<file path="config.mk">
export PLATFORM = ihp-sg13g2
export DESIGN_NAME = phys_reg_free_list
export DESIGN_NICKNAME = d
export VERILOG_FILES = /design/src/rtl/phys_reg_free_list.sv
export SDC_FILE = /design/constraint.sdc
export NUM_CORES = 1
export LEC_CHECK = 0
export ABC_AREA = 1
export BUFFER_PORTS_ARGS = -buffer_cell sg13g2_buf_2
export CAP_MARGIN = 20
export CORE_UTILIZATION = 63
export DETAILED_ROUTE_END_ITERATION = 8
export GPL_TIMING_DRIVEN = 0
export MAX_ROUTING_LAYER = Metal4
export PLACE_DENSITY_LB_ADDON = 0.15
export SKIP_CTS_REPAIR_TIMING = 1
export SLEW_MARGIN = 5
export SYNTH_ARGS = -nofsm -noshare
export SYNTH_HDL_FRONTEND = slang
export SYNTH_SLANG_ARGS = --single-unit
</file>
<file path="constraint.sdc">
create_clock -name clk -period 8.6 [get_ports clk]
set_input_delay 0.86 -clock clk [delete_from_list [all_inputs] [get_ports clk]]
set_output_delay 0.86 -clock clk [all_outputs]
set_load 0.03 [all_outputs]
</file>
<file path="src/rtl/phys_reg_free_list.sv">
// Circular free list of physical register tags: rename pops at head, commit pushes at tail,
// flush rewinds head to the committed pointer. Define FREE_LIST_CHECK_EN for a sticky err_o.
module phys_reg_free_list #(
  parameter int PHY_REGS  = 64,
  parameter int ARCH_REGS = 32,
  parameter int PHY_WIDTH = $clog2(PHY_REGS)
) (
  input  logic                 clk,
  input  logic                 rst,
  input  logic                 alloc_req_i,
  output logic                 alloc_valid_o,
  output logic [PHY_WIDTH-1:0] alloc_preg_o,
  input  logic                 release_valid_i,
  input  logic [PHY_WIDTH-1:0] release_preg_i,
  input  logic                 commit_alloc_i,
  input  logic                 flush_i,
  output logic [PHY_WIDTH:0]   free_count_o,
  output logic                 err_o
);

  typedef logic [PHY_WIDTH:0]   ptr_t;
  typedef logic [PHY_WIDTH-1:0] tag_t;

  localparam ptr_t FULL_COUNT = ptr_t'(PHY_REGS);
  localparam ptr_t INIT_TAIL  = ptr_t'(PHY_REGS - ARCH_REGS);

  tag_t mem_q [PHY_REGS];
  ptr_t head_q, head_d;
  ptr_t tail_q, tail_d;
  ptr_t commit_head_q, commit_head_d;

  ptr_t count;
  logic full;
  logic alloc_fire;
  logic release_fire;
  logic commit_fire;

  // The wrap bit makes tail - head range over 0..PHY_REGS, so full and empty differ.
  assign count         = tail_q - head_q;
  assign full          = (count == FULL_COUNT);
  assign alloc_valid_o = (count != '0);
  assign alloc_preg_o  = mem_q[head_q[PHY_WIDTH-1:0]];
  assign free_count_o  = count;

  assign alloc_fire   = alloc_req_i && alloc_valid_o && !flush_i;
  assign release_fire = release_valid_i && (release_preg_i != '0) && !full;
  assign commit_fire  = commit_alloc_i && (commit_head_q != head_q);

  // NOTE: every variable driven here gets a default first, so no path can infer a latch.
  always_comb begin
    commit_head_d = commit_head_q;
    head_d        = head_q;
    tail_d        = tail_q;

    if (commit_fire) begin
      commit_head_d = commit_head_q + ptr_t'(1);
    end

    // A flush discards every speculative pop, including any request in the same cycle.
    if (flush_i) begin
      head_d = commit_head_d;
    end else if (alloc_fire) begin
      head_d = head_q + ptr_t'(1);
    end

    if (release_fire) begin
      tail_d = tail_q + ptr_t'(1);
    end
  end

  // NOTE: sequential state uses non-blocking assignments so all registers update together.
  always_ff @(posedge clk or posedge rst) begin
    if (rst) begin
      head_q        <= '0;
      commit_head_q <= '0;
      tail_q        <= INIT_TAIL;
    end else begin
      head_q        <= head_d;
      commit_head_q <= commit_head_d;
      tail_q        <= tail_d;
    end
  end

  // NOTE: the storage is reset because its initial contents are the architecturally
  // meaningful pool of free tags, not don't-care data.
  always_ff @(posedge clk or posedge rst) begin
    if (rst) begin
      for (int i = 0; i < PHY_REGS; i++) begin
        if (i < PHY_REGS - ARCH_REGS) begin
          mem_q[i] <= tag_t'(ARCH_REGS + i);
        end else begin
          mem_q[i] <= '0;
        end
      end
    end else if (release_fire) begin
      mem_q[tail_q[PHY_WIDTH-1:0]] <= release_preg_i;
    end
  end

`ifdef FREE_LIST_CHECK_EN
  logic err_q, err_d;
  logic drop_event;

  assign drop_event = (release_valid_i && ((release_preg_i == '0) || full))
                   || (commit_alloc_i && !commit_fire)
                   || (alloc_req_i && !alloc_valid_o);

  always_comb begin
    err_d = err_q | drop_event;
  end

  always_ff @(posedge clk or posedge rst) begin
    if (rst) begin
      err_q <= 1'b0;
    end else begin
      err_q <= err_d;
    end
  end

  assign err_o = err_q;
`else
  assign err_o = 1'b0;
`endif

endmodule

</file>
* After elaboration in Yosys (flattened, before gate mapping) *
Index checks and enable logic that the tools add are counted.

storage, ports and cells
  flip-flop bits (word level) = 405
  output and inout port bits = 15
  word-level logic and storage cells = 98
  bits of input ports = 12

operators by class
  bitwise operators = 2
  magnitude comparators = 3
  add/sub/neg operators = 4
  equality and inequality tests = 2
  reduce and logical (&&, ||, !) cells = 11
  mux-type cells = 9

operators by type and width
  cell                                                         count
  bitwise mux 384 bit                                          1
  binary-select mux 6 bit (select 6 bit)                       1
  demux 6 bit (select 6 bit)                                   1
  adder 7 x 1 -> 7 bit (second input constant)                 3
  2-to-1 mux 7 bit                                             3
  2-to-1 mux 6 bit                                             3
  >= comparator 7 bit (second input constant)                  2
  inverter 6 -> 7 bit                                          2
  == test 7 bit (second input constant)                        1
  less-than comparator 7 x 1 -> 1 bit (second input constant)  1
  != test 7 bit                                                1
  nonzero test 7 bit                                           1
  subtractor 7 bit                                             1
  logical AND 1 bit                                            6
  nonzero test 6 bit                                           1
  logical NOT 1 bit                                            2
  nonzero test 2 bit                                           1

* Logic depth before layout (Yosys ltp) *
Gate-level depths: netlist of the first run.

  word-level depth = 6
  mapped depth = 23
  depth with buffers taken out = 18

* Least setup slack after synthesis of the first run *
Ideal clock, no wire load.

  path kind = register to output
  start point = reg head_q[1]
  end point = out alloc_valid_o
  data required time = 7.740 ns
  slack = 6.309 ns
  stages on the path, launching flop included = 11
  data arrival time = 1.431 ns
  path through = dfrbpq_1 > buf_16 > inv_8 > nor2_2 > o21ai_1 > xor2_1 > nor4_1 > nand2b_1 > nor2_1 > nor2b_2 > nand3_1

between the ends
  word-level cells in the longest chain between the ends = 2

RTL lines
  what                      RTL line  source
  start: declaration        28        ptr_t head_q, head_d;
  start signal: assignment  74        head_q <= '0;
  start signal: assignment  78        head_q <= head_d;
  subtractor 7 bit          39        assign count = tail_q - head_q;
  via free_count_o[2]       17        output logic [PHY_WIDTH:0] free_count_o,
  nonzero test 7 bit        41        assign alloc_valid_o = (count != '0);
  end: declaration          11        output logic alloc_valid_o,

The timed path passes the listed nets, and every way through them passes these cells.

* Worst setup path after layout of the first run *
  start point = reg head_q[1]
  end point = out alloc_preg_o[3]

between the ends
  word-level cells in the longest chain between the ends = 4

RTL lines
  what                                                 RTL line  source
  inverter 6 -> 7 bit (not written as such)            42        assign alloc_preg_o = mem_q[head_q[PHY_WIDTH-1:0]];
  binary-select mux 6 bit (select 6 bit)               42
  2-to-1 mux 6 bit (not written as such) (2 in a row)  42
  end: declaration                                     12        output logic [PHY_WIDTH-1:0] alloc_preg_o,

Every way passes these cells. The select of a mux whose other input is x is not followed.

==> results.py, run 1 <==
metrics = {
    "timing": {
        "timing.final.ws_setup_ns": 3.488,
        "worst_hold_margin_ns": 0.2861,
        "final.period_utilization_pct": 59.44,
        "timing.max_slew.rel_slack_pct": 70.33,
        "max_freq_ghz": 0.1956,
        "post-route-min-period_ns": 5.112,
        "number_of_max_fanout_violations_in_the_final_report": 0,
        "timing.final.max_slew_violations": 0,
        "rsz0062_at_grt": "false",
        "setup_viol": 0,
        "clock-skew-final_ns": 0.008760,
        "finalHoldViolations": 0,
        "worstMarginPinSlew_ns": 0.7439,
    },
    "setup_path": {
        "timing.critical_path.cells": "buf_16, buf_1, inv_8, nor2_1, buf_1, inv_1, buf_1, buf_1, buf_1, buf_1, a21oi_1, a221oi_1, nand4_1, a22oi_1, o21ai_1, buf_2",
        "crit-reg2reg-launch": "head_q[4]",
        "timing.setup.critical_path_class": "flip-flop to output port",
        "arrival_ns": 4.25,
        "critical-path-top-cell-by-count": "sg13g2_buf_1",
        "crit_path_top_delay_cell": "sg13g2_buf_1",
        "required_time_at_the_worst_slack_endpoint_ns": 7.74,
        "crit_fanout": 8,
        "slowest_delay_ns": 0.47,
        "cp_top_family": "buffers and inverters",
        "critical_path.endpoint_type": "output port",
        "critical_path.startpoint": "head_q[1]",
        "start_kind": "flip-flop",
        "path_buf_inv": 10,
    },
    "job": {
        "drv_cap": 0,
    },
    "route": {
        "vias": 24287,
        "totalWireLength_um": 140500,
        "drt_iter0_drc": 4240,
        "postRouteAntennaNets": 0,
        "metal4_length_um": 26090,
        "routed_via_density": 7.966,
        "drt_pre_antenna_iters": 6,
        "wl_metal3_um": 64010,
        "drt-wirelength-per-cell_um": 46.09,
        "wirelength_metal2_um": 50430,
        "drc_errors": 0,
    },
    "global_routing": {
        "antenna_found_initial": 1,
        "track_usage_pct": 29.55,
        "grt_first_pass_wirelength_um": 195100,
        "first_global_vias": 21592,
        "gr-total-overflow": 0,
        "grt_max_degree": 9,
    },
    "yosys": {
        "syn_area_um2": 40440,
        "seq_total_area_yosys_pct": 49.06,
        "ys.flop_type": "sg13g2_dfrbpq_1",
        "synthesis.area_per_instance_um2": 15.08,
        "ys.warnings.count": 1,
        "number_of_unique_standard_cell_types_used_by_synthesis": 33,
        "synthCells": 2682,
        "postSynthNetCount": 2694,
        "synth.ff_latch_count": 405,
    },
    "clock_network": {
        "ctsRootBufferMaster": "sg13g2_buf_8",
        "clock_pin_slew_on_the_worst_setup_and_hold_paths_ns": 0.03,
        "cts_sinks": 405,
        "cts_tree": "built",
        "clockBufferDepth": 3,
        "cts_inserted_buffers": 60,
        "clk_latency_ns": 0.35,
        "ctsHtreeMaxLevel": 3,
    },
    "finish": {
        "most-common-layout-cells": "828 x sg13g2_nand2_1, 440 x sg13g2_nand3_1, 418 x sg13g2_buf_1",
        "layout-drive-gt1-share_pct": 9.380,
        "area_growth_syn_to_layout_pct": 12.35,
        "antenna_cells": 0,
        "final_cell_count_no_fill": 3049,
        "finish.net_count": 3057,
        "postLayoutCoreUtil_pct": 72.00,
        "num-fill-cells": 2941,
        "layout.cells.most_common": "sg13g2_nand2_1",
    },
    "power_and_ir_drop": {
        "power.internal_mw": 5.538,
        "power_leakage_nw": 1396,
        "net_switching_power_mw": 2.974,
        "worst_ir_drop_vdd_mv": 8.274,
        "p_comb_share_pct": 35.2,
        "power-per-cell-area_nw_per_um2": 187.4,
        "fin_total_pwr_mw": 8.513,
        "fraction_of_power_spent_switching_nets_pct": 34.93,
        "p_seq_share_pct": 45.9,
        "pwr-share-clk_pct": 18.9,
    },
    "floorplan": {
        "floorplan.io_pins": 27,
        "die_h_um": 288.4,
        "floorplan.die_area_um2": 83160,
        "die_w_um": 288.4,
        "tap-cell-count": 0,
        "initial_core_util_pct": 64.09,
        "core_um2": 63110,
        "placement_rows": 66,
    },
    "place": {
        "hpwlAfterDp_um": 108100,
        "port-buffer-count": 18,
        "dp_cells": 2983,
        "place.gp.congestion": 0.7382,
        "placement.setup.worst_slack_ns": 4.205,
    },
    "outcome": {
        "outcome": "finished, final reports clean",
    },
    "worst_hold_path": {
        "timing.hold.worst.start": "mem_q[286]",
        "worst_hold_path_type": "flip-flop to flip-flop",
    },
}
## worst register-to-register path, delay by kind of cell (launching register included)
family,cells,stage delay (ns)
compound gates,2,0.22
buf+inv,10,2.07
flops,1,0.20
simple gates,7,0.61
## cell families after synthesis
group / share of synthesized area [%]
xor gates and xnor gates: 0.9331
buffers and inverters: 11.36
and+or+nand+nor: 30.61
DFF: 49.06
muxes: 0.3589
AOI/OAI and AO/OA: 7.664
other: 0.01795
## cell usage after synthesis (3+ instances only)
cell	instances	share of area, %
sg13g2_a21o_1	3	0.094
sg13g2_a21oi_1	123	2.8
sg13g2_a221oi_1	32	1.1
sg13g2_a22oi_1	36	0.97
sg13g2_and2_1	5	0.11
sg13g2_buf_1	135	2.4
sg13g2_buf_16	23	2.6
sg13g2_buf_2	93	2.1
sg13g2_buf_4	19	0.68
sg13g2_buf_8	36	2.1
sg13g2_dfrbpq_1	405	49
sg13g2_inv_1	100	1.3
sg13g2_inv_2	4	0.072
sg13g2_mux2_1	8	0.36
sg13g2_nand2_1	828	15
sg13g2_nand2_2	11	0.30
sg13g2_nand2b_1	37	0.83
sg13g2_nand3_1	440	9.9
sg13g2_nand4_1	74	2.0
sg13g2_nor2_1	55	0.99
sg13g2_nor2b_1	27	0.61
sg13g2_nor2b_2	9	0.28
sg13g2_nor3_1	16	0.36
sg13g2_nor4_1	12	0.32
sg13g2_o21ai_1	117	2.6
sg13g2_xnor2_1	14	0.50
sg13g2_xor2_1	12	0.43
## registers in the layout, indices dropped and copies added, names as in the netlist
| signal | count |
|---|---|
| mem_q | 384 |
| commit_head_q | 7 |
| head_q | 7 |
| tail_q | 7 |
## through the flow
step	area (µm²)	TNS, ns
2_1_floorplan	40440	0
3_3_place_gp	40610	-756.35
3_5_place_dp	42660	0
4_1_cts	45440	0
5_1_grt	45440	0
6_report	45440	0
## final cells by class
cell class                      instances  area (µm²)  share of cell area [%]
Tie cell                                1       7.258                 0.01597
Sequential cell                       405       19840                   43.66
Clock buffer                           66        2776                   6.109
Multi-Input combinational cell       1864       16000                   35.22
Timing Repair Buffer                  301        2217                   4.880
Buffer                                306        3992                   8.785
Inverter                              106       602.4                   1.326
## worst paths after layout
check | cells after the start | slack [ns] | to
setup / recovery | 16 | 3.49 | alloc_preg_o[3]
hold / removal | 2 | 0.29 | mem_q[286]
setup reg to reg | 19 | 5.36 | mem_q[0]
hold reg to reg | 2 | 0.29 | mem_q[286]
max in group asynchronous | 7 | 6.45 | mem_q[348]
min in group asynchronous | 3 | 1.11 | tail_q[6]
## power by group through the flow
| stage | Sequential, mW | Clock [mW] | Combinational (mW) |
|---|---|---|---|
| after floorplan | 3.89 | 0 | 1.56 |
| after global placement | 3.98 | 0 | 2.47 |
| after detailed placement | 3.91 | 0 | 2.77 |
| after CTS | 3.89 | 1.57 | 2.79 |
| after global routing | 3.95 | 1.64 | 3.06 |
| final | 3.91 | 1.60 | 3.00 |
## metal layers
layer,vias up,part of all wire [%],global-route usage (%)
Metal2,11451,36,48.48
Metal3,2919,46,34.69
Metal5,-,0,-
Metal4,0,19,4.087
Metal1,9917,-,-
Note: power is estimated with default switching activity, not from simulation.
==> run 2: changes to the inputs <==
- CORE_UTILIZATION: 63 -> 57
- clock period: 8.6 -> 4.4 ns (I/O delays scaled with it)
==> run 2 against run 1 <==
Net effect: sequential cell count unchanged; worst hold slack improved by 0.00089 ns; register-to-register slack worse by 4.1 ns; non-clock buffer count is 1 lower; combinational power grew 95%; critical endpoint unchanged; global-route usage fell by 2.1 points; clock-buffer cell count unchanged; die area rose by 9.2%.
==> results.py, run 2 (synthesis gave the netlist of run 1 again) <==
metrics = {
    "outcome": {
        "outcome": "finished, final reports clean",
    },
    "setup_path": {
        "start_kind": "flip-flop",
        "critical_path.endpoint_type": "output port",
        "ff2ff_path_depth": 19,
        "required_time_at_the_worst_slack_endpoint_ns": 3.96,
        "reg2reg_to": "mem_q[5]",
        "crit_fanout": 8,
        "reg2reg_setup_slack_ns": 1.22,
        "timing.critical_path.cells": "buf_2, inv_1, buf_2, buf_1, buf_1, buf_1, buf_1, buf_1, o21ai_1, nor4_1, o21ai_1, o21ai_1, o21ai_1, buf_2",
        "slowest_delay_ns": 0.46,
        "crit-reg2reg-launch": "head_q[4]",
        "critical-path-top-cell-by-count": "sg13g2_buf_1",
        "arrival_ns": 3.93,
        "timing.setup.critical_path_class": "flip-flop to output port",
        "crit_path_top_delay_cell": "sg13g2_buf_1",
    },
    "floorplan": {
        "floorplan.die_area_um2": 90830,
        "die_h_um": 301.4,
        "die_w_um": 301.4,
        "initial_core_util_pct": 57.48,
        "placement_rows": 70,
        "floorplan.io_pins": 27,
        "core_um2": 70360,
        "tap-cell-count": 0,
    },
    "clock_network": {
        "ctsRootBufferMaster": "sg13g2_buf_8",
        "clockBufferDepth": 3,
        "clk_latency_ns": 0.36,
        "clock_pin_slew_on_the_worst_setup_and_hold_paths_ns": 0.03,
        "cts_inserted_buffers": 60,
        "ctsHtreeMaxLevel": 3,
        "cts_sinks": 405,
        "cts_tree": "built",
    },
    "timing": {
        "max_freq_ghz": 0.2289,
        "setup-tns-final_ns": 0,
        "number_of_max_fanout_violations_in_the_final_report": 0,
        "worstMarginPinSlew_ns": 0.6773,
        "finalHoldViolations": 0,
        "setup_viol": 0,
        "rsz0062_at_grt": "false",
        "worst_hold_margin_ns": 0.2870,
        "timing.final.ws_setup_ns": 0.03177,
        "final.period_utilization_pct": 99.28,
        "timing.max_slew.rel_slack_pct": 72.99,
        "timing.final.max_slew_violations": 0,
        "post-route-min-period_ns": 4.368,
        "clock-skew-final_ns": 0.01393,
    },
    "route": {
        "drt_iter0_drc": 3243,
        "totalWireLength_um": 141000,
        "drc_errors": 0,
        "vias": 23602,
        "routed_via_density": 7.743,
        "postRouteAntennaNets": 0,
        "drt-wirelength-per-cell_um": 46.24,
        "drt_pre_antenna_iters": 6,
    },
    "power_and_ir_drop": {
        "power.internal_mw": 10.83,
        "p_seq_share_pct": 45.9,
        "pwr-share-clk_pct": 19.0,
        "power-per-cell-area_nw_per_um2": 365.8,
        "power_leakage_nw": 1835,
        "p_comb_share_pct": 35.1,
        "net_switching_power_mw": 5.792,
        "fraction_of_power_spent_switching_nets_pct": 34.84,
        "fin_total_pwr_mw": 16.62,
        "worst_ir_drop_vdd_mv": 7.071,
    },
    "place": {
        "dp_cells": 2981,
        "dpl_cell_area_um2": 42650,
        "place.gp.congestion": 0.6997,
        "placement.setup.worst_slack_ns": 0.4390,
        "port-buffer-count": 18,
        "hpwlAfterDp_um": 108900,
    },
    "global_routing": {
        "antenna_found_initial": 0,
        "grt_use_metal3_pct": 33.07,
        "metal2_use_gr_pct": 44.88,
        "first_global_vias": 21457,
        "grt_max_degree": 11,
        "gr-total-overflow": 0,
        "gr-max-usage-layer": "Metal2",
        "grt_first_pass_wirelength_um": 194400,
        "track_usage_pct": 27.41,
        "metal4_usage_pct": 2.840,
    },
    "finish": {
        "layout-drive-gt1-share_pct": 9.678,
        "antenna_cells": 0,
        "finish.net_count": 3056,
        "postLayoutCoreUtil_pct": 64.59,
        "largest_register": "mem_q",
        "final_cell_count_no_fill": 3048,
        "most-common-layout-cells": "828 x sg13g2_nand2_1, 440 x sg13g2_nand3_1, 409 x sg13g2_buf_1",
        "stdcell_area_um2": 45450,
        "layout.cells.most_common": "sg13g2_nand2_1",
        "num-fill-cells": 3612,
        "largest_reg_flops": 384,
        "area_growth_syn_to_layout_pct": 12.37,
    },
    "worst_hold_path": {
        "timing.hold.worst.start": "mem_q[32]",
        "whs_path_depth": 2,
        "whs_endpoint": "mem_q[32]",
        "worst_hold_path_type": "flip-flop to flip-flop",
    },
    "job": {
        "drv_cap": 0,
    },
}
-- run 2: changes by cell type in the layout (fill, tap and decap cells not counted) --
cell	delta
sg13g2_buf_2	+8
sg13g2_inv_2	+1
sg13g2_inv_1	-1
sg13g2_buf_1	-9
-- run 2: critical path, delay by kind of cell (launching register included) --
kind	cells	cell delay (ns)
AND/OR/NAND/NOR	1	0.38
buffers and inverters	9	2.25
AO/OA/AOI/OAI	4	0.77
flip-flops	1	0.16
-- run 2: power groups by stage --
stage | sequential (mW) | clock, mW | combinational, mW
CTS | 7.60 | 3.09 | 5.48
global placement | 7.69 | 0 | 4.90
floorplan | 7.52 | 0 | 3.04
detailed placement | 7.64 | 0 | 5.44
global route | 7.71 | 3.22 | 6.01
finish | 7.63 | 3.15 | 5.84
-- run 2: area by class of cell --
cell class | instances | area (µm²) | share of cell area, %
clock buffer | 66 | 2776 | 6.108
timing repair buffer | 300 | 2224 | 4.895
buffer | 306 | 3992 | 8.783
multi-input combinational | 1864 | 16000 | 35.21
inverter | 106 | 604.2 | 1.329
sequential | 405 | 19840 | 43.66
tie | 1 | 7.258 | 0.01597
-- run 2: worst max path at each step --
stage,from,end,cells past startpoint
6_report,head_q[2],alloc_preg_o[3],14
5_1_grt,head_q[2],alloc_preg_o[3],14
4_1_cts,head_q[2],alloc_preg_o[1],15
3_5_place_dp,head_q[2],alloc_preg_o[1],15
3_3_place_gp,rst,commit_head_q[0],2
2_1_floorplan,rst,commit_head_q[0],1
-- run 2: metal layers --
layer,vias to the layer above,wire [µm]
Metal1,9937,-
Metal2,11358,53580
Metal3,2307,65290
Metal4,0,22080
Metal5,-,0
==> run 3: changes to the inputs <==
- CORE_UTILIZATION: 57 -> 58
- CTS_BUF_LIST: default -> sg13g2_buf_8
==> run 3 against run 2 <==
Net effect: power down 6.5%; clock power shrank 33%; die area is 1.5% lower; via count down 0.16%; fmax up 0.58%; cell area is 2.7% lower; sequential cell count is the same; setup slack improved by 0.025 ns; global-route usage grew 0.25 points; register-to-register slack got worse by 0.03 ns; critical path depth increased by 2; largest cell class unchanged.
==> results.py, run 3 (synthesis gave the netlist of run 1 again) <==
metrics = {
    "global_routing": {
        "grt_first_pass_wirelength_um": 192800,
        "gr-total-overflow": 0,
        "grt_max_degree": 9,
        "antenna_found_initial": 0,
        "first_global_vias": 21230,
        "track_usage_pct": 27.66,
    },
    "setup_path": {
        "critical_path.endpoint_type": "output port",
        "required_time_at_the_worst_slack_endpoint_ns": 3.96,
        "reg2reg_to": "mem_q[0]",
        "ff2ff_path_depth": 19,
        "timing.critical_path.cells": "buf_16, buf_1, inv_8, nor2_1, buf_1, inv_1, buf_1, buf_2, buf_1, buf_1, a21oi_1, a221oi_1, nand4_1, a22oi_1, o21ai_1, buf_2",
        "critical-path-top-cell-by-count": "sg13g2_buf_1",
        "crit_fanout": 8,
        "start_kind": "flip-flop",
        "slowest_delay_ns": 0.40,
        "timing.setup.critical_path_class": "flip-flop to output port",
        "crit-reg2reg-launch": "head_q[4]",
        "reg2reg_setup_slack_ns": 1.19,
        "crit_path_top_delay_cell": "sg13g2_buf_1",
        "arrival_ns": 3.90,
    },
    "floorplan": {
        "floorplan.io_pins": 27,
        "core_um2": 68730,
        "die_w_um": 299.1,
        "initial_core_util_pct": 58.84,
        "floorplan.die_area_um2": 89440,
        "tap-cell-count": 0,
        "die_h_um": 299.1,
        "placement_rows": 69,
    },
    "route": {
        "drt-wirelength-per-cell_um": 45.86,
        "vias": 23565,
        "postRouteAntennaNets": 0,
        "drc_errors": 0,
        "drt_iter0_drc": 3428,
        "drt_pre_antenna_iters": 8,
        "totalWireLength_um": 139800,
        "routed_via_density": 7.729,
    },
    "timing": {
        "setup-tns-final_ns": 0,
        "timing.max_slew.rel_slack_pct": 69.54,
        "setup_viol": 0,
        "timing.final.ws_setup_ns": 0.05704,
        "rsz0062_at_grt": "false",
        "number_of_max_fanout_violations_in_the_final_report": 0,
        "max_freq_ghz": 0.2303,
        "worstMarginPinSlew_ns": 0.7638,
        "post-route-min-period_ns": 4.343,
        "timing.final.max_slew_violations": 0,
        "finalHoldViolations": 0,
        "worst_hold_margin_ns": 0.2868,
        "clock-skew-final_ns": 0.02375,
        "final.period_utilization_pct": 98.70,
    },
    "worst_hold_path": {
        "worst_hold_path_type": "flip-flop to flip-flop",
        "timing.hold.worst.start": "mem_q[63]",
        "whs_endpoint": "mem_q[63]",
        "whs_path_depth": 2,
    },
    "finish": {
        "largest_reg_flops": 384,
        "most-common-layout-cells": "828 x sg13g2_nand2_1, 440 x sg13g2_nand3_1, 413 x sg13g2_buf_1",
        "multi_input_area_um2": 16000,
        "antenna_cells": 0,
        "stdcell_area_um2": 44230,
        "postLayoutCoreUtil_pct": 64.35,
        "finish.net_count": 3057,
        "layout.cells.most_common": "sg13g2_nand2_1",
        "num-fill-cells": 3522,
        "area_growth_syn_to_layout_pct": 9.358,
        "layout-drive-gt1-share_pct": 9.577,
        "final_cell_count_no_fill": 3049,
        "final-seq-area_um2": 19840,
        "largest_register": "mem_q",
    },
    "place": {
        "placement.setup.worst_slack_ns": 0.3583,
        "dpl_cell_area_um2": 42660,
        "port-buffer-count": 18,
        "dp_cells": 2983,
        "place.gp.congestion": 0.6947,
        "hpwlAfterDp_um": 108400,
    },
    "job": {
        "drv_cap": 0,
    },
    "clock_network": {
        "clockBufferDepth": 3,
        "clock_pin_slew_on_the_worst_setup_and_hold_paths_ns": 0.04,
        "ctsRootBufferMaster": "sg13g2_buf_8",
        "cts_tree": "built",
        "cts_inserted_buffers": 60,
        "ctsHtreeMaxLevel": 3,
        "cts_sinks": 405,
        "clk_latency_ns": 0.34,
    },
    "power_and_ir_drop": {
        "worst_ir_drop_vdd_mv": 15.09,
        "power-per-cell-area_nw_per_um2": 351.5,
        "fin_total_pwr_mw": 15.55,
        "power_leakage_nw": 1778,
    },
    "outcome": {
        "outcome": "finished, final reports clean",
    },
}
run 3: worst max-delay path by stage:
stage | from | end | slack (ns) | cells after the start
after detailed placement | head_q[2] | alloc_preg_o[1] | 0.36 | 15
after global routing | head_q[1] | alloc_preg_o[3] | 0.05 | 14
final | head_q[1] | alloc_preg_o[3] | 0.06 | 16
after CTS | head_q[2] | alloc_preg_o[1] | -0.02 | 15
after floorplan | rst | commit_head_q[0] | 0.32 | 1
after global placement | rst | commit_head_q[0] | -1.35 | 2
run 3: metal layers:
| metal | global-route usage (%) | routed length (µm) |
|---|---|---|
| Metal3 | 33.57 | 65680 |
| Metal4 | 2.900 | 21290 |
| Metal2 | 44.98 | 52850 |
| Metal5 | - | 0 |
run 3: report_power, final:
group | switching (mW) | internal, mW
Combinational | 4.08 | 1.73
Clock | 1.02 | 1.10
Sequential | 0.529 | 7.08
run 3: cell type report:
type / instances / share of cell area (%)
flip-flops and latches: 405 / 44.86
inverters: 106 / 1.366
tie cells: 1 / 0.01641
repair buffers: 301 / 5.033
multi-input cells: 1864 / 36.18
plain buffers: 306 / 9.025
clock buffers: 66 / 3.520
run 3: worst max-delay path: cells and delay by family, from the launching register on:
kind / cells / cell delay [ns]
and+or+nand+nor: 2 / 0.37
DFF: 1 / 0.20
buffers and inverters: 10 / 2.28
AOI/OAI and AO/OA: 4 / 0.71
